This design was run with modified .lib files in place of the original ASAP7 PDK's. Gate delays, capacitances and power were changed (see the excerpt below), so these are not the results of the original ASAP7. The PDK's .lef, .gds and wire RC files are unchanged.

==> src/rtl/ad7476a_sample_scheduler.sv <==
// ad7476a_sample_scheduler
//   Shares one AD7476A interface block among NUM_CLIENTS requesters. Requests
//   are latched into a pending mask, granted round-robin, and each grant runs
//   exactly one ADC conversion. Results come back tagged with the client index.
//
// Parameters
//   NUM_CLIENTS     number of requesters (2..16)
//   TIMEOUT_CYCLES  watchdog limit in clk_i cycles (timeout build only)
//   CLIENT_W        derived client index width
//
// Ports
//   clk_i, rst_ni      clock, asynchronous active-low reset
//   req_i              one-cycle request pulse per client
//   pending_o          latched, not-yet-granted requests
//   busy_o             high whenever the FSM is not IDLE
//   sample_valid_o     one-cycle result strobe
//   sample_data_o      12-bit result
//   sample_client_o    client owning the result (or the abandoned request)
//   timeout_o          one-cycle strobe when a conversion is abandoned
//   adc_request_o      to ADC request_i
//   adc_cs_n_i         from ADC cs_n_o
//   adc_data_i         from ADC data_o
//   adc_data_valid_i   from ADC data_valid_o
//
// Build option
//   AD7476A_SCHED_TIMEOUT_EN  adds a watchdog over ISSUE/BUSY; when undefined
//                             timeout_o is tied low and the FSM waits forever.

module ad7476a_sample_scheduler #(
  parameter int NUM_CLIENTS    = 4,
  parameter int TIMEOUT_CYCLES = 1024,
  localparam int CLIENT_W      = $clog2(NUM_CLIENTS)
) (
  input  logic                   clk_i,
  input  logic                   rst_ni,
  input  logic [NUM_CLIENTS-1:0] req_i,
  output logic [NUM_CLIENTS-1:0] pending_o,
  output logic                   busy_o,
  output logic                   sample_valid_o,
  output logic [11:0]            sample_data_o,
  output logic [CLIENT_W-1:0]    sample_client_o,
  output logic                   timeout_o,
  output logic                   adc_request_o,
  input  logic                   adc_cs_n_i,
  input  logic [11:0]            adc_data_i,
  input  logic                   adc_data_valid_i
);

  typedef enum logic [1:0] {IDLE, ISSUE, BUSY, DELIVER} state_t;

  state_t                 state_reg;
  logic [NUM_CLIENTS-1:0] pending_reg;
  logic [NUM_CLIENTS-1:0] pending_next;
  logic [NUM_CLIENTS-1:0] grant_clear;
  logic [CLIENT_W-1:0]    rr_ptr_reg;
  logic [CLIENT_W-1:0]    cur_client_reg;
  logic [CLIENT_W-1:0]    sample_client_reg;
  logic [11:0]            sample_data_reg;
  logic [CLIENT_W-1:0]    grant_idx;
  logic [CLIENT_W-1:0]    rr_ptr_next;
  logic                   grant_found;
  logic                   timeout_hit;

  // Round-robin pick: lowest pending index at or above rr_ptr, else lowest
  // pending index overall. Scanning downward lets the lowest match win.
  always_comb begin
    logic                found_hi;
    logic [CLIENT_W-1:0] idx_hi;
    logic [CLIENT_W-1:0] idx_any;
    found_hi    = 1'b0;
    grant_found = 1'b0;
    idx_hi      = '0;
    idx_any     = '0;
    for (int i = NUM_CLIENTS - 1; i >= 0; i--) begin
      if (pending_reg[i]) begin
        grant_found = 1'b1;
        idx_any     = CLIENT_W'(i);
        if (CLIENT_W'(i) >= rr_ptr_reg) begin
          found_hi = 1'b1;
          idx_hi   = CLIENT_W'(i);
        end
      end
    end
    grant_idx   = found_hi ? idx_hi : idx_any;
    rr_ptr_next = (grant_idx == CLIENT_W'(NUM_CLIENTS - 1)) ? '0 : grant_idx + CLIENT_W'(1);
    grant_clear = '0;
    if (state_reg == IDLE && grant_found) begin
      grant_clear[grant_idx] = 1'b1;
    end
  end

  // A new request on the bit being granted survives the clear (set wins).
  for (genvar gi = 0; gi < NUM_CLIENTS; gi++) begin : g_pending
    assign pending_next[gi] = req_i[gi] | (pending_reg[gi] & ~grant_clear[gi]);
  end

`ifdef AD7476A_SCHED_TIMEOUT_EN
  localparam int TO_W = $clog2(TIMEOUT_CYCLES + 1);

  logic [TO_W-1:0] to_cnt_reg;
  logic            timeout_reg;

  // Counter is held at zero in IDLE, so it starts from zero on ISSUE entry;
  // the abandon happens once the FSM has spent TIMEOUT_CYCLES cycles waiting.
  assign timeout_hit = (state_reg == ISSUE || state_reg == BUSY) &&
                       (to_cnt_reg == TO_W'(TIMEOUT_CYCLES - 1));

  always_ff @(posedge clk_i or negedge rst_ni) begin
    if (!rst_ni) begin
      to_cnt_reg  <= '0;
      timeout_reg <= 1'b0;
    end else begin
      timeout_reg <= timeout_hit;
      if (state_reg == ISSUE || state_reg == BUSY) begin
        to_cnt_reg <= to_cnt_reg + TO_W'(1);
      end else begin
        to_cnt_reg <= '0;
      end
    end
  end

  assign timeout_o = timeout_reg;
`else
  logic unused_timeout_cfg;

  assign unused_timeout_cfg = (TIMEOUT_CYCLES > 0);
  assign timeout_hit        = 1'b0;
  assign timeout_o          = 1'b0;
`endif

  always_ff @(posedge clk_i or negedge rst_ni) begin
    if (!rst_ni) begin
      state_reg         <= IDLE;
      pending_reg       <= '0;
      rr_ptr_reg        <= '0;
      cur_client_reg    <= '0;
      sample_client_reg <= '0;
      sample_data_reg   <= '0;
    end else begin
      pending_reg <= pending_next;
      case (state_reg)
        IDLE: begin
          if (grant_found) begin
            cur_client_reg <= grant_idx;
            rr_ptr_reg     <= rr_ptr_next;
            state_reg      <= ISSUE;
          end
        end
        ISSUE: begin
          // Leaving ISSUE as soon as CS is seen low drops the request line,
          // so the ADC block runs a single conversion.
          if (timeout_hit) begin
            sample_client_reg <= cur_client_reg;
            state_reg         <= IDLE;
          end else if (!adc_cs_n_i) begin
            state_reg <= BUSY;
          end
        end
        BUSY: begin
          if (timeout_hit) begin
            sample_client_reg <= cur_client_reg;
            state_reg         <= IDLE;
          end else if (adc_data_valid_i) begin
            sample_data_reg   <= adc_data_i;
            sample_client_reg <= cur_client_reg;
            state_reg         <= DELIVER;
          end
        end
        DELIVER: state_reg <= IDLE;
        default: state_reg <= IDLE;
      endcase
    end
  end

  // Strobes and status come from the state register only.
  assign busy_o          = (state_reg != IDLE);
  assign adc_request_o   = (state_reg == ISSUE);
  assign sample_valid_o  = (state_reg == DELIVER);
  assign pending_o       = pending_reg;
  assign sample_data_o   = sample_data_reg;
  assign sample_client_o = sample_client_reg;

endmodule
==> config.mk <==
export PLATFORM = asap7
export DESIGN_NAME = ad7476a_sample_scheduler
export DESIGN_NICKNAME = d
export VERILOG_FILES = /design/src/rtl/ad7476a_sample_scheduler.sv
export SDC_FILE = /design/constraint.sdc
export NUM_CORES = 1
export LEC_CHECK = 0
export ABC_CLOCK_PERIOD_IN_PS = 290
export BC_NLDM_LIB_FILES = /design/modified/asap7sc7p5t_AO_RVT_FF_nldm_211120.lib /design/modified/asap7sc7p5t_INVBUF_RVT_FF_nldm_220122.lib /design/modified/asap7sc7p5t_OA_RVT_FF_nldm_211120.lib /design/modified/asap7sc7p5t_SIMPLE_RVT_FF_nldm_211120.lib /design/modified/asap7sc7p5t_SEQ_RVT_FF_nldm_220123.lib
export BUFFER_PORTS_ARGS = -buffer_cell BUFx2_ASAP7_75t_R
export CORE_MARGIN = 2.5
export CORE_UTILIZATION = 57
export CORNER = BC
export CTS_BUF_LIST = BUFx4_ASAP7_75t_R BUFx8_ASAP7_75t_R
export CTS_CLUSTER_DIAMETER = 20
export DETAILED_ROUTE_END_ITERATION = 16
export GPL_ROUTABILITY_DRIVEN = 0
export GPL_TIMING_DRIVEN = 0
export PLACE_DENSITY = 0.93
export REMOVE_ABC_BUFFERS = 1
export SLEW_MARGIN = 20
export SYNTH_ARGS = -nofsm -noshare
export SYNTH_HDL_FRONTEND = slang
export SYNTH_SLANG_ARGS = --single-unit
export TNS_END_PERCENT = 5
==> constraint.sdc <==
# times in ps, capacitances in fF
create_clock -name clk_i -period 290 [get_ports clk_i]
set_input_delay 58 -clock clk_i [delete_from_list [all_inputs] [get_ports clk_i]]
set_output_delay 58 -clock clk_i [all_outputs]
set_load 0.5 [all_outputs]
==> asap7_excerpts/config.mk <==
# Excerpt of asap7/config.mk
# The design's config.mk overrides what is set with ?=.
export DONT_USE_CELLS          = *x1p*_ASAP7* *xp*_ASAP7*
export DONT_USE_CELLS          += SDF* ICG*
export IO_PLACER_H             ?= M4
export IO_PLACER_V             ?= M5
export PLACE_DENSITY ?= 0.60
export MIN_ROUTING_LAYER       ?= M2
export MIN_CLK_ROUTING_LAYER   ?= M4
export MAX_ROUTING_LAYER       ?= M7
==> asap7_excerpts/tech.lef <==
# Excerpt of asap7/lef/asap7_tech_1x_201209.lef
LAYER M2
  TYPE ROUTING ;
  DIRECTION HORIZONTAL ;
  WIDTH 0.018 ;
  PITCH 0.045 0.036 ;
END M2
LAYER M3
  TYPE ROUTING ;
  DIRECTION VERTICAL ;
  PITCH 0.036 ;
  WIDTH 0.018 ;
END M3
LAYER M4
  TYPE ROUTING ;
  DIRECTION HORIZONTAL ;
  PITCH 0.048 ;
  WIDTH 0.024 ;
END M4
LAYER M5
  TYPE ROUTING ;
  DIRECTION VERTICAL ;
  PITCH 0.048 ;
  WIDTH 0.024 ;
END M5
LAYER M6
  TYPE ROUTING ;
  DIRECTION HORIZONTAL ;
  PITCH 0.064 ;
  WIDTH 0.032 ;
END M6
LAYER M7
  TYPE ROUTING ;
  DIRECTION VERTICAL ;
  PITCH 0.064 ;
  WIDTH 0.032 ;
  TYPE ROUTING ;
  DIRECTION VERTICAL ;
END M7
# Excerpt of asap7/lef/asap7sc7p5t_28_R_1x_220121a.lef
SITE asap7sc7p5t
  CLASS CORE ;
  SIZE 0.054 BY 0.270 ;
END asap7sc7p5t
==> asap7_excerpts/setRC.tcl <==
# Excerpt of asap7/setRC.tcl
# Resistance in kohm and capacitance in fF, per um of wire. Final timing uses extracted values instead.
set_layer_rc -layer M2 -resistance 4.62311E-02 -capacitance 1.84542E-01
set_layer_rc -layer M3 -resistance 3.63251E-02 -capacitance 1.53955E-01
set_layer_rc -layer M4 -resistance 2.03083E-02 -capacitance 1.89434E-01
set_layer_rc -layer M5 -resistance 1.93005E-02 -capacitance 1.71593E-01
set_layer_rc -layer M6 -resistance 1.18619E-02 -capacitance 1.76146E-01
set_layer_rc -layer M7 -resistance 1.25311E-02 -capacitance 1.47030E-01
set_wire_rc -signal -resistance 3.23151E-02 -capacitance 1.73323E-01
set_wire_rc -clock -resistance 5.13971E-02 -capacitance 1.44549E-01
==> asap7_excerpts/modified/cells.lib <==
/* modified .lib: these are not the original PDK's values */
/* Excerpt of the modified library that the flow read. It holds, for a selection of cell families,
   the type with the most instances after synthesis (run 1). It also covers part of the worst setup
   path after layout (run 1). Delay tables are given for some arcs of that path, cut to the rows and
   columns near its slews and loads. The other tables are samples, cut to their first index points.
   All files have the units and conditions of the first. Other cells, attributes and tables are
   omitted. */
/* /design/modified/asap7sc7p5t_AO_RVT_FF_nldm_211120.lib (modified) */
library (asap7sc7p5t_AO_RVT_FF_nldm_211120) {
  delay_model : table_lookup;
  capacitive_load_unit (1,ff);
  leakage_power_unit : "1pW";
  time_unit : "1ps";
  voltage_unit : "1V";
  nom_voltage : 0.77;
  lu_table_template (delay_template_7x7_x1) {
    variable_1 : input_net_transition;
    variable_2 : total_output_net_capacitance;
  }
  cell (AO21x1_ASAP7_75t_R) {
    area : 0.08748;
    leakage_power () {
      value : 31.9859;
    }
    pin (Y) {
      direction : output;
      function : "(A1 * A2) + (B)";
      timing () {
        related_pin : "A1";
        timing_sense : positive_unate;
        timing_type : combinational;
        cell_rise (delay_template_7x7_x1) {
          index_1 ("5, 10");
          index_2 ("0.72, 1.44");
          values ( \
            "11.9363, 14.1383", \
            "12.7862, 14.9918" \
          );
        }
      }
    }
    pin (A1) {
      direction : input;
      capacitance : 0.502206;
    }
    pin (A2) {
      direction : input;
      capacitance : 0.51368;
    }
    pin (B) {
      direction : input;
      capacitance : 0.513915;
    }
  }
}
/* /design/modified/asap7sc7p5t_INVBUF_RVT_FF_nldm_220122.lib (modified) */
library (asap7sc7p5t_INVBUF_RVT_FF_nldm_211120) {
  lu_table_template (delay_template_7x7_x1) {
    variable_1 : input_net_transition;
    variable_2 : total_output_net_capacitance;
  }
  power_lut_template (power_template_7x7_x1) {
    variable_1 : input_transition_time;
    variable_2 : total_output_net_capacitance;
  }
  cell (BUFx2_ASAP7_75t_R) {
    area : 0.0729;
    leakage_power () {
      value : 33.0519;
    }
    pin (Y) {
      direction : output;
      function : "A";
      timing () {
        related_pin : "A";
        timing_sense : positive_unate;
        timing_type : combinational;
        cell_rise (delay_template_7x7_x1) {
          index_1 ("5, 10, 20");
          index_2 ("1.44, 2.88");
          values ( \
            "14.2446, 16.8118", \
            "15.9563, 18.5169", \
            "18.9895, 21.5342" \
          );
        }
      }
    }
    pin (A) {
      direction : input;
      capacitance : 0.530879;
    }
  }
  cell (INVx1_ASAP7_75t_R) {
    area : 0.04374;
    leakage_power () {
      value : 18.2651;
    }
    pin (Y) {
      direction : output;
      function : "!A";
      timing () {
        related_pin : "A";
        timing_sense : negative_unate;
        timing_type : combinational;
        cell_rise (delay_template_7x7_x1) {
          index_1 ("40, 80, 160");
          index_2 ("2.88, 5.76, 11.52");
          values ( \
            "20.5831, 29.3843, 44.0455", \
            "27.7066, 39.5552, 57.3058", \
            "37.4964, 53.6636, 77.3729" \
          );
        }
      }
      internal_power () {
        related_pin : "A";
        rise_power (power_template_7x7_x1) {
          index_1 ("5, 10, 20");
          index_2 ("0.72, 1.44");
          values ( \
            "0.234171, 0.241175", \
            "0.225467, 0.229682", \
            "0.228507, 0.230154" \
          );
        }
      }
    }
    pin (A) {
      direction : input;
      capacitance : 0.512787;
    }
  }
}
/* /design/modified/asap7sc7p5t_OA_RVT_FF_nldm_211120.lib (modified) */
library (asap7sc7p5t_OA_RVT_FF_nldm_211120) {
  lu_table_template (delay_template_7x7_x1) {
    variable_1 : input_net_transition;
    variable_2 : total_output_net_capacitance;
  }
  cell (OA21x2_ASAP7_75t_R) {
    area : 0.10206;
    leakage_power () {
      value : 81.6912;
    }
    pin (Y) {
      direction : output;
      function : "(A1 * B) + (A2 * B)";
      timing () {
        related_pin : "A1";
        timing_sense : positive_unate;
        timing_type : combinational;
        cell_rise (delay_template_7x7_x1) {
          index_1 ("5, 10");
          index_2 ("1.44, 2.88");
          values ( \
            "14.0443, 16.3166", \
            "15.3566, 17.6295" \
          );
        }
      }
    }
    pin (A1) {
      direction : input;
      capacitance : 0.51942;
    }
    pin (A2) {
      direction : input;
      capacitance : 0.544732;
    }
    pin (B) {
      direction : input;
      capacitance : 0.53451;
    }
  }
}
/* /design/modified/asap7sc7p5t_SIMPLE_RVT_FF_nldm_211120.lib (modified) */
library (asap7sc7p5t_SIMPLE_RVT_FF_nldm_250407) {
  lu_table_template (delay_template_7x7) {
    variable_1 : input_net_transition;
    variable_2 : total_output_net_capacitance;
  }
  power_lut_template (power_template_7x7) {
    variable_1 : input_transition_time;
    variable_2 : total_output_net_capacitance;
  }
  cell (AND2x2_ASAP7_75t_R) {
    area : 0.08748;
    cell_leakage_power : 60.3171;
    leakage_power () {
      value : 60.3171;
    }
    pin (Y) {
      direction : output;
      function : "(A * B)";
      timing () {
        related_pin : "B";
        timing_sense : positive_unate;
        timing_type : combinational;
        cell_rise (delay_template_7x7) {
          index_1 ("10, 20, 40, 80");
          index_2 ("1.44, 2.88");
          values ( \
            "13.6063, 15.7317", \
            "15.8729, 17.9972", \
            "18.87, 21.0372", \
            "22.769, 24.9759" \
          );
        }
      }
      internal_power () {
        related_pin : "B";
        rise_power (power_template_7x7) {
          index_1 ("5, 10");
          index_2 ("1.44, 2.88");
          values ( \
            "0.600573, 0.620628", \
            "0.591492, 0.609022" \
          );
        }
      }
    }
    pin (A) {
      direction : input;
      capacitance : 0.63339;
    }
    pin (B) {
      direction : input;
      capacitance : 0.646252;
    }
  }
  cell (NAND2x1_ASAP7_75t_R) {
    area : 0.08748;
    cell_leakage_power : 28.4789;
    leakage_power () {
      value : 28.4789;
    }
    pin (Y) {
      direction : output;
      function : "(!A) + (!B)";
      timing () {
        related_pin : "A";
        timing_sense : negative_unate;
        timing_type : combinational;
        cell_rise (delay_template_7x7) {
          index_1 ("5, 10");
          index_2 ("0.72, 1.44");
          values ( \
            "7.75494, 9.7572", \
            "9.39398, 11.4082" \
          );
        }
      }
    }
    pin (A) {
      direction : input;
      capacitance : 0.981872;
    }
    pin (B) {
      direction : input;
      capacitance : 0.9833;
    }
  }
  cell (NOR2x1_ASAP7_75t_R) {
    area : 0.08748;
    cell_leakage_power : 17.4317;
    leakage_power () {
      value : 17.4317;
    }
    pin (Y) {
      direction : output;
      function : "(!A * !B)";
      timing () {
        related_pin : "A";
        timing_sense : negative_unate;
        timing_type : combinational;
        cell_rise (delay_template_7x7) {
          index_1 ("5, 10, 20");
          index_2 ("0.72, 1.44, 2.88");
          values ( \
            "7.96274, 10.1797, 14.5158", \
            "9.39302, 11.6807, 16.0385", \
            "11.2357, 13.9633, 18.8055" \
          );
        }
      }
    }
    pin (A) {
      direction : input;
      capacitance : 1.23107;
    }
    pin (B) {
      direction : input;
      capacitance : 1.24773;
    }
  }
  cell (OR3x1_ASAP7_75t_R) {
    area : 0.08748;
    cell_leakage_power : 29.1227;
    leakage_power () {
      value : 29.1227;
    }
    pin (Y) {
      direction : output;
      function : "(A) + (B) + (C)";
      timing () {
        related_pin : "A";
        timing_sense : positive_unate;
        timing_type : combinational;
        cell_rise (delay_template_7x7) {
          index_1 ("5, 10");
          index_2 ("0.72, 1.44");
          values ( \
            "10.9841, 13.2727", \
            "12.5314, 14.8229" \
          );
        }
      }
    }
    pin (A) {
      direction : input;
      capacitance : 0.607936;
    }
    pin (B) {
      direction : input;
      capacitance : 0.570264;
    }
    pin (C) {
      direction : input;
      capacitance : 0.601029;
    }
  }
  cell (TIEHIx1_ASAP7_75t_R) {
    area : 0.04374;
    cell_leakage_power : 0.518908;
    leakage_power () {
      value : 0.518908;
    }
    pin (H) {
      direction : output;
      function : "1";
    }
  }
}
/* /design/modified/asap7sc7p5t_SEQ_RVT_FF_nldm_220123.lib (modified) */
library (asap7sc7p5t_SEQ_RVT_FF_nldm_220123) {
  lu_table_template (delay_template_7x7) {
    variable_1 : input_net_transition;
    variable_2 : total_output_net_capacitance;
  }
  power_lut_template (passive_power_template_7x1) {
    variable_1 : input_transition_time;
  }
  cell (DFFASRHQNx1_ASAP7_75t_R) {
    area : 0.37908;
    leakage_power () {
      value : 139.19;
    }
    pin (QN) {
      direction : output;
      function : "IQN";
      timing () {
        related_pin : "CLK";
        timing_sense : non_unate;
        timing_type : rising_edge;
        cell_fall (delay_template_7x7) {
          index_1 ("5, 10, 20");
          index_2 ("2.88, 5.76, 11.52");
          values ( \
            "46.289, 55.826, 71.2064", \
            "47.8116, 57.3457, 72.7255", \
            "50.5881, 60.1227, 75.4999" \
          );
        }
      }
    }
    pin (CLK) {
      direction : input;
      capacitance : 0.412585;
      internal_power () {
        when : "(!D * !RESETN * !SETN * !QN)";
        rise_power (passive_power_template_7x1) {
          index_1 ("5, 10");
          values ( \
            "0.317775, 0.313177" \
          );
        }
      }
    }
    pin (D) {
      direction : input;
      capacitance : 0.511212;
    }
    pin (RESETN) {
      direction : input;
      capacitance : 0.658385;
    }
    pin (SETN) {
      direction : input;
      capacitance : 0.954857;
    }
    ff (IQN,IQNN) {
      clear : "!SETN";
      clocked_on : "CLK";
      next_state : "!D";
      preset : "!RESETN";
    }
  }
}
(results with the modified .lib)
# ---- Cells and area after synthesis (run 1), for the excerpt's cell types
# cell n total_area_um2
set synth_cell_usage {}
lappend synth_cell_usage {DFFASRHQNx1 24 9.098}
lappend synth_cell_usage {INVx1 24 1.050}
lappend synth_cell_usage {AND2x2 11 0.962}
lappend synth_cell_usage {AO21x1 11 0.962}
lappend synth_cell_usage {OA21x2 6 0.612}
lappend synth_cell_usage {OR3x1 6 0.525}
lappend synth_cell_usage {NAND2x1 5 0.437}
lappend synth_cell_usage {NOR2x1 4 0.350}
lappend synth_cell_usage {BUFx2 3 0.219}
lappend synth_cell_usage {TIEHIx1 1 0.044}
lappend synth_cell_usage {{types not in the excerpt (16)} 26 2.785}
lappend synth_cell_usage {{all cells} 121 17.044}

# ---- Slew, load and delay along the final worst setup path (run 1)
# Extracted parasitics: loads include the wires, and delays are computed at the effective capacitance, not at the whole load.
dict set report layout_path_start {
  kind {flip-flop to output port}
  launch_clk_at_ps 42.6
}
# cell pins edge_in_out input_wire_delay_ps in_slew_ps fanout load_cap_fF arc_delay_ps
set layout_arcs {}
lappend layout_arcs {DFFASRHQNx1 {CLK to QN} {rise to fall} 0.0 18.2 5 5.59 58.7}
lappend layout_arcs {INVx1 {A to Y} {fall to rise} 0.5 40.7 4 3.48 22.4}
lappend layout_arcs {AND2x2 {B to Y} {rise to rise} 0.3 29.3 1 0.58 16.0}
lappend layout_arcs {BUFx2 {A to Y} {rise to rise} 0.0 5.8 1 0.71 13.2}
dict set report layout_capture {
  arrival_ps 153.8
  required_ps 232.0
  slack_ps 78.2
}

(results with the modified .lib)
==> results of run 1 <==
cell usage in the layout, fill, tap and decap left out, types with 2 or more instances in the layout:
cell type / count
AND3x1: 4
AND2x2: 11
INVx1: 24
DFFASRHQNx1: 24
OR3x1: 6
NOR2x1: 4
BUFx2: 40
TIEHIx1: 24
INVx2: 2
AO21x1: 11
OAI21x1: 5
NAND2x1: 5
OR2x2: 3
OA21x2: 6
BUFx4: 3
tightest hold or removal path, delay by kind of cell:
kind	cells	cell delay, ps
AO/OA/AOI/OAI	1	4
buffers and inverters	2	16
per-stage QoR:
step	util	power [mW]
CTS	0.797	0.620
floorplan	-	0.451
finish	0.797	0.616
global route	0.797	0.641
global placement	0.779	0.540
detailed placement	0.779	0.547
cells by family (layout without fill, tap and decap cells):
kind of cell,Yosys count,in the layout
AOI/OAI and AO/OA,27,27
buffers and inverters,31,70
DFF,24,24
other,2,25
and+or+nand+nor,37,37
routing by layer:
metal  routed length [um]  global-route usage  share of wire
M7                      0                   0              0
M6                      0                   0              0
M5                     19              0.0151          0.051
M4                     60              0.0305           0.16
M3                    164              0.0739           0.44
M2                    126              0.0829           0.34
cell usage after synthesis, drive strengths merged, types with 3 or more instances:
| library cell | number |
|---|---|
| OAI21 | 5 |
| DFFASRHQN | 24 |
| INV | 26 |
| AO21 | 12 |
| AND2 | 11 |
| AND3 | 4 |
| NAND2 | 6 |
| OR3 | 6 |
| BUF | 5 |
| OR2 | 3 |
| OA21 | 6 |
| NOR2 | 4 |
area by class of cell:
| class | instances | area, sq um |
|---|---|---|
| Clock buffer | 4 | 0.481 |
| Tap cell | 38 | 1.11 |
| Tie cell | 25 | 1.09 |
| Inverter | 26 | 1.17 |
| Timing Repair Buffer | 40 | 2.92 |
| Sequential cell | 24 | 9.10 |
| Fill cell | 134 | 5.63 |
| Multi-Input combinational cell | 64 | 6.21 |
power by group:
part / internal, mW / total, mW / switching (mW)
sequential: 0.202 / 0.245 / 0.0430
clock: 0.0431 / 0.0750 / 0.0319
combinational: 0.170 / 0.296 / 0.126
how the worst max path moves through the flow:
| stage | from | endpoint | slack, ps | depth (start not counted) |
|---|---|---|---|---|
| after floorplan | rr_ptr_reg[1] | pending_o[2] | 125 | 5 |
| after global placement | rr_ptr_reg[1] | pending_o[2] | 118 | 5 |
| after detailed placement | rr_ptr_reg[1] | pending_o[2] | 116 | 5 |
| after CTS | state_reg[0] | adc_request_o | 78 | 3 |
| after global routing | state_reg[0] | adc_request_o | 74 | 3 |
| final | state_reg[0] | adc_request_o | 78 | 3 |
==> summary.md, run 1 <==
| Metric | Value |
|---|---|
| Cell type with the largest total area after synthesis | DFFASRHQNx1 |
| Vias in the first global route | 1171 |
| Critical Path RT | 232 ps |
| First-pass GRT wire length | 585 um |
| Die footprint | 110 sq um |
| Slew Limit Headroom | 0.763 |
| Area growth, synth to finish | 29.5% |
| H-tree Lvls | 1 |
| Post-synthesis average cell area | 0.141 sq um |
| Crit path buffers/inverters | 2 |
| Ratio of cells with drive above 1 in the final layout | 0.383 |
| Post-CTS setup buffers | 0 |
| Design Area, Final | 22.1 sq um |
| Drt first pass iters | 2 |
| CP top delay family | flip-flops |
| Synth Flop Type | DFFASRHQNx1 |
| I/O pins | 42 |
| Layout Cells excl Fill | 221 |
| Worst reg-to-reg setup slack | 113 ps |
| # DRC | 0 |
| Max Freq | 4720 MHz |
| Worst Hold Launch | req_i[0] |
| Number of synthesis warnings | 1 |
| Dpl cells | 217 |
| Final slew viol count | 0 |
| Cells on worst reg2reg path | 5 |
| Peak supply drop | 12.6 mV |
| ANT nets after route | 0 |
| Hold EP | pending_o[0] |
| Crit path capture type | output port |
| # diodes | 0 |
| CTS tree | built |
| Vias per Instance | 5.60 |
| Clock Root Buffer | BUFx4 |
| Slowest cell on crit path | DFFASRHQNx1 |
| Register area share after synthesis | 0.534 |
| Post-synth ARST share | 1.00 |
| Initial Utilization | 0.615 |
| Crit share post-route | 0.730 |
| Setup TNS | 0 ps |
| Final #Nets | 204 |
| PnR worst setup slack | 78.2 ps |
| Pwr/cell area | 27900 nW/um^2 |
| Hold Crit Depth | 3 |
| Compound-Gate Fraction of Synth Area | 0.165 |
| Post-Syn Area | 17.0 sq um |
| Largest family of logic cells by synthesized area | simple AND/OR/NAND/NOR gates |
| FF-to-FF End | pending_o[2] |
| P_leak | 5.75 nW |
| XOR/XNOR Fraction of Synth Area | 0 |
| # hold bufs at CTS | 0 |
| Clock buffer depth | 2 |
| Vias | 1238 |
| Worst hold path class | in -> reg |
| Clk slew on worst S/H paths | 18 ps |
| Max stage delay on crit path | 59 ps |
| DIE HEIGHT | 10.5 um |
| Pin count of the biggest net entering global routing | 25 |
| Slew @ Worst Pin | 75.9 ps |
| Routed wire length | 370 um |
| Drt first-iter violations | 40 |
| RSZ-0062 raised after global routing | false |
| GRT Overall Usage | 0.0410 |
| Top post-synthesis cells by area | DFFASRHQNx1 (53%), INVx1 (6.2%), AND2x2 (5.6%), AO21x1 (5.6%), OA21x2 (3.6%) |
| Setup-failing EPs final | 0 |
| Die X | 10.5 um |
| Placement Rows | 19 |
| Fin. Hold Viols | 0 |
| Critical path class | reg -> out |
| TritonCTS buffer count | 3 |
| Hold slack final | 22.3 ps |
| Adder-cell area share of the yosys netlist | 0 |
| Setup crit start kind | register |
| CP Cell Sequence | INVx1 -> AND2x2 -> BUFx2 |
| Worst r2r src | rr_ptr_reg[1] |
| Clock Skew | 1.77 ps |
| Area share of the largest cell type after synthesis | 0.534 |
| Total grt overflow | 0 |
| Core area | 27.7 sq um |
| Synth Register Bits | 24 |
| CTS resizes | 0 |
| Crit path time final | 212 ps |
| IO buf count | 40 |
| Outcome | finished, final reports clean |
| Max reg flops | 12 |
| Post-place instance area | 21.6 sq um |
| Simple-gate share of the synthesized area | 0.199 |
| CP Data Arrival Time | 154 ps |
| Worst skew pair latency | 43 ps |
| Drt wl/cell | 1.67 um |
| Critical Path Fanout Max | 5 |
| Yosys cell types | 26 |
| Post-synthesis cell count | 121 |
| Post-detail-place hpwl | 308 um |
| Place WS | 116 ps |
| Clock Sinks | 24 |
| Max-Cap Viols | 0 |
Power figures use the tool's default switching activity.
==> inputs of run 2 (changes only) <==
ABC_CLOCK_PERIOD_IN_PS = 190   (was 290)
CORE_UTILIZATION = 48   (was 57)
PLACE_DENSITY = 0.84   (was 0.93)
clock period = 190 ps   (was 290 ps; I/O delays follow)
(results with the modified .lib)
==> run 2 against run 1 <==
  * Non-clock buffer count increased by 3
  * Routed wire length decreased by 0.27%
  * Via count decreased by 0.16%
  * Critical path type unchanged
  * Largest power group unchanged
==> summary.md, run 2 (same netlist as run 1, synthesis figures left out) <==
| Metric | Value |
|---|---|
| Final #Nets | 207 (+1.5%) |
| RSZ-0062 raised after global routing | true |
| Peak supply drop | 19.3 mV (+53%) |
| Busiest grt layer | M2 |
| Setup crit start kind | register |
| # hold bufs at CTS | 0 (unchanged) |
| Max Freq | 5360 MHz |
| Pwr/cell area | 41900 nW/um^2 (+50%) |
| Design Area, Final | 22.4 sq um (+1.3%) |
| Critical Path Source | state_reg[0] |
| Setup-failing EPs final | 0 (unchanged) |
| Worst Hold Launch | req_i[3] |
| Combinational fraction of design power | 0.503 (+0.023) |
| Final slew viol count | 0 (unchanged) |
| I/O pins | 42 (unchanged) |
| Most common cell after layout, fill and taps aside | BUFx2 |
| GRT Overall Usage | 0.0367 (-0.00430) |
| Placement Rows | 21 (+2) |
| Final Total Pwr | 0.937 mW (+52%) |
| M3 usage in global routing | 0.0623 (-0.0116) |
| Die footprint | 120 sq um (+9.6%) |
| DIE HEIGHT | 11.0 um (+4.7%) |
| Max-Cap Viols | 0 (unchanged) |
| # diodes | 0 (unchanged) |
| Area growth, synth to finish | 31.2% |
| Leading cell types in the layout, fill and taps excluded | BUFx2 (40), DFFASRHQNx1 (24), TIEHIx1 (24), INVx1 (23) |
| TritonCTS buffer count | 3 (unchanged) |
| ANT nets after route | 0 (unchanged) |
| Vias in the first global route | 1145 (-2.2%) |
| Place WS | 15.7 ps (-100 ps) |
| Critical Path Fanout Max | 4 (-1) |
| CTS tree | built |
| PnR worst setup slack | 3.32 ps (-74.9 ps) |
| Initial Utilization | 0.511 (-0.105) |
| Total grt overflow | 0 (unchanged) |
| Dpl cells | 221 (+1.8%) |
| Post-detail-place hpwl | 295 um (-4.4%) |
| Cell Int Power | 0.627 mW (+51%) |
| First-pass GRT wire length | 583 um (-0.34%) |
| Clock Skew | 2.27 ps (+0.496 ps) |
| Slew @ Worst Pin | 73.5 ps (-2.46 ps) |
| H-tree Lvls | 1 (unchanged) |
| Post-place instance area | 21.7 sq um (+0.54%) |
| Worst hold path class | in -> reg |
| Hold slack final | 1.40 ps (-20.9 ps) |
| Routed wire length | 369 um (-0.27%) |
| Clk pwr share | 0.102 (-0.020) |
| Outcome | finished, final reports clean |
| Drt first-iter violations | 43 (+7.5%) |
| P_leak | 5.82 nW (+1.2%) |
| Vias per Instance | 5.42 (-3.2%) |
| Critical path class | reg -> out |
| CP Data Arrival Time | 149 ps (-5 ps) |
| Core area | 33.4 sq um (+20%) |
| Pin count of the biggest net entering global routing | 25 (unchanged) |
| Clock Sinks | 24 (unchanged) |
| Sw frac | 0.331 (+0.00505) |
| Clock buffer depth | 2 (unchanged) |
| Vias | 1236 (-0.16%) |
| Crit path capture type | output port |
| Ratio of cells with drive above 1 in the final layout | 0.398 (+0.0153) |
| Drt wl/cell | 1.62 um (-3.3%) |
| Slew Limit Headroom | 0.770 (+0.00768) |
| # DRC | 0 (unchanged) |
| Crit share post-route | 0.983 |
| Net Switching | 0.310 mW (+55%) |
| Max reg flops | 12 (unchanged) |
| Critical Path RT | 152 ps (-80 ps) |
| GR M2 Demand/Resource | 0.0822 (-0.000662) |
| Clk slew on worst S/H paths | 20 ps (+2 ps) |
| Worst skew pair latency | 43 ps (about the same) |
| IO buf count | 40 (unchanged) |
| Clock Root Buffer | BUFx4 |
| Drt first pass iters | 2 (unchanged) |
| Crit path time final | 187 ps |
| Layout Cells excl Fill | 228 (+3.2%) |
| Worst r2r src | state_reg[1] |
| Fin. Hold Viols | 0 (unchanged) |
| Die X | 11.0 um (+4.7%) |
| M4 usage | 0.0238 (-0.00675) |
| Seq pwr share | 0.395 (-0.003) |
run 2: power by group through the flow:
stage	logic, mW	registers [mW]	clock network (mW)
after floorplan	0.317	0.371	0
after global placement	0.448	0.377	0
after detailed placement	0.453	0.379	0
after CTS	0.465	0.371	0.0961
after global routing	0.500	0.377	0.101
final	0.471	0.371	0.0954
run 2: worst paths after layout:
kind,to,cells after the start,slack [ps]
setup reg to reg,sample_data_o[2],5,7
min in group asynchronous,sample_data_o[10],1,4
max in group asynchronous,pending_o[2],1,171
setup / recovery,sample_valid_o,3,3
hold reg to reg,cur_client_reg[0],1,38
hold / removal,pending_o[3],3,1
run 2: through the flow:
step | utilization | TNS (ps)
floorplan | - | 0
global placement | 0.651 | 0
detailed placement | 0.651 | 0
CTS | 0.664 | 0
global route | 0.670 | -0.796
finish | 0.670 | 0
run 2: layer usage:
metal	vias up	wire, um
M1	481	-
M2	661	152
M3	79	154
M4	15	46
M5	0	16
M6	0	0
M7	-	0
run 2: area by class of cell:
class                           count  area (sq um)
Multi-Input combinational cell     64          6.21
Timing Repair Buffer               43          3.18
Tap cell                           42          1.22
Inverter                           26          1.18
Tie cell                           25          1.09
Clock buffer                        3         0.306
Clock inverter                      1        0.0729
Sequential cell                    24          9.10
Fill cell                         184          11.0
run 2: what timing repair did:
action                     in CTS  in global routing
setup buffers                   1                  2
gates resized for setup         0                  1
setup endpoints to repair       1                  2
run 2: critical path, stage by stage (launching register included):
cell         delay (ps)
DFFASRHQNx1          56
BUFx3                24
NOR2x1                8
BUFx2                16
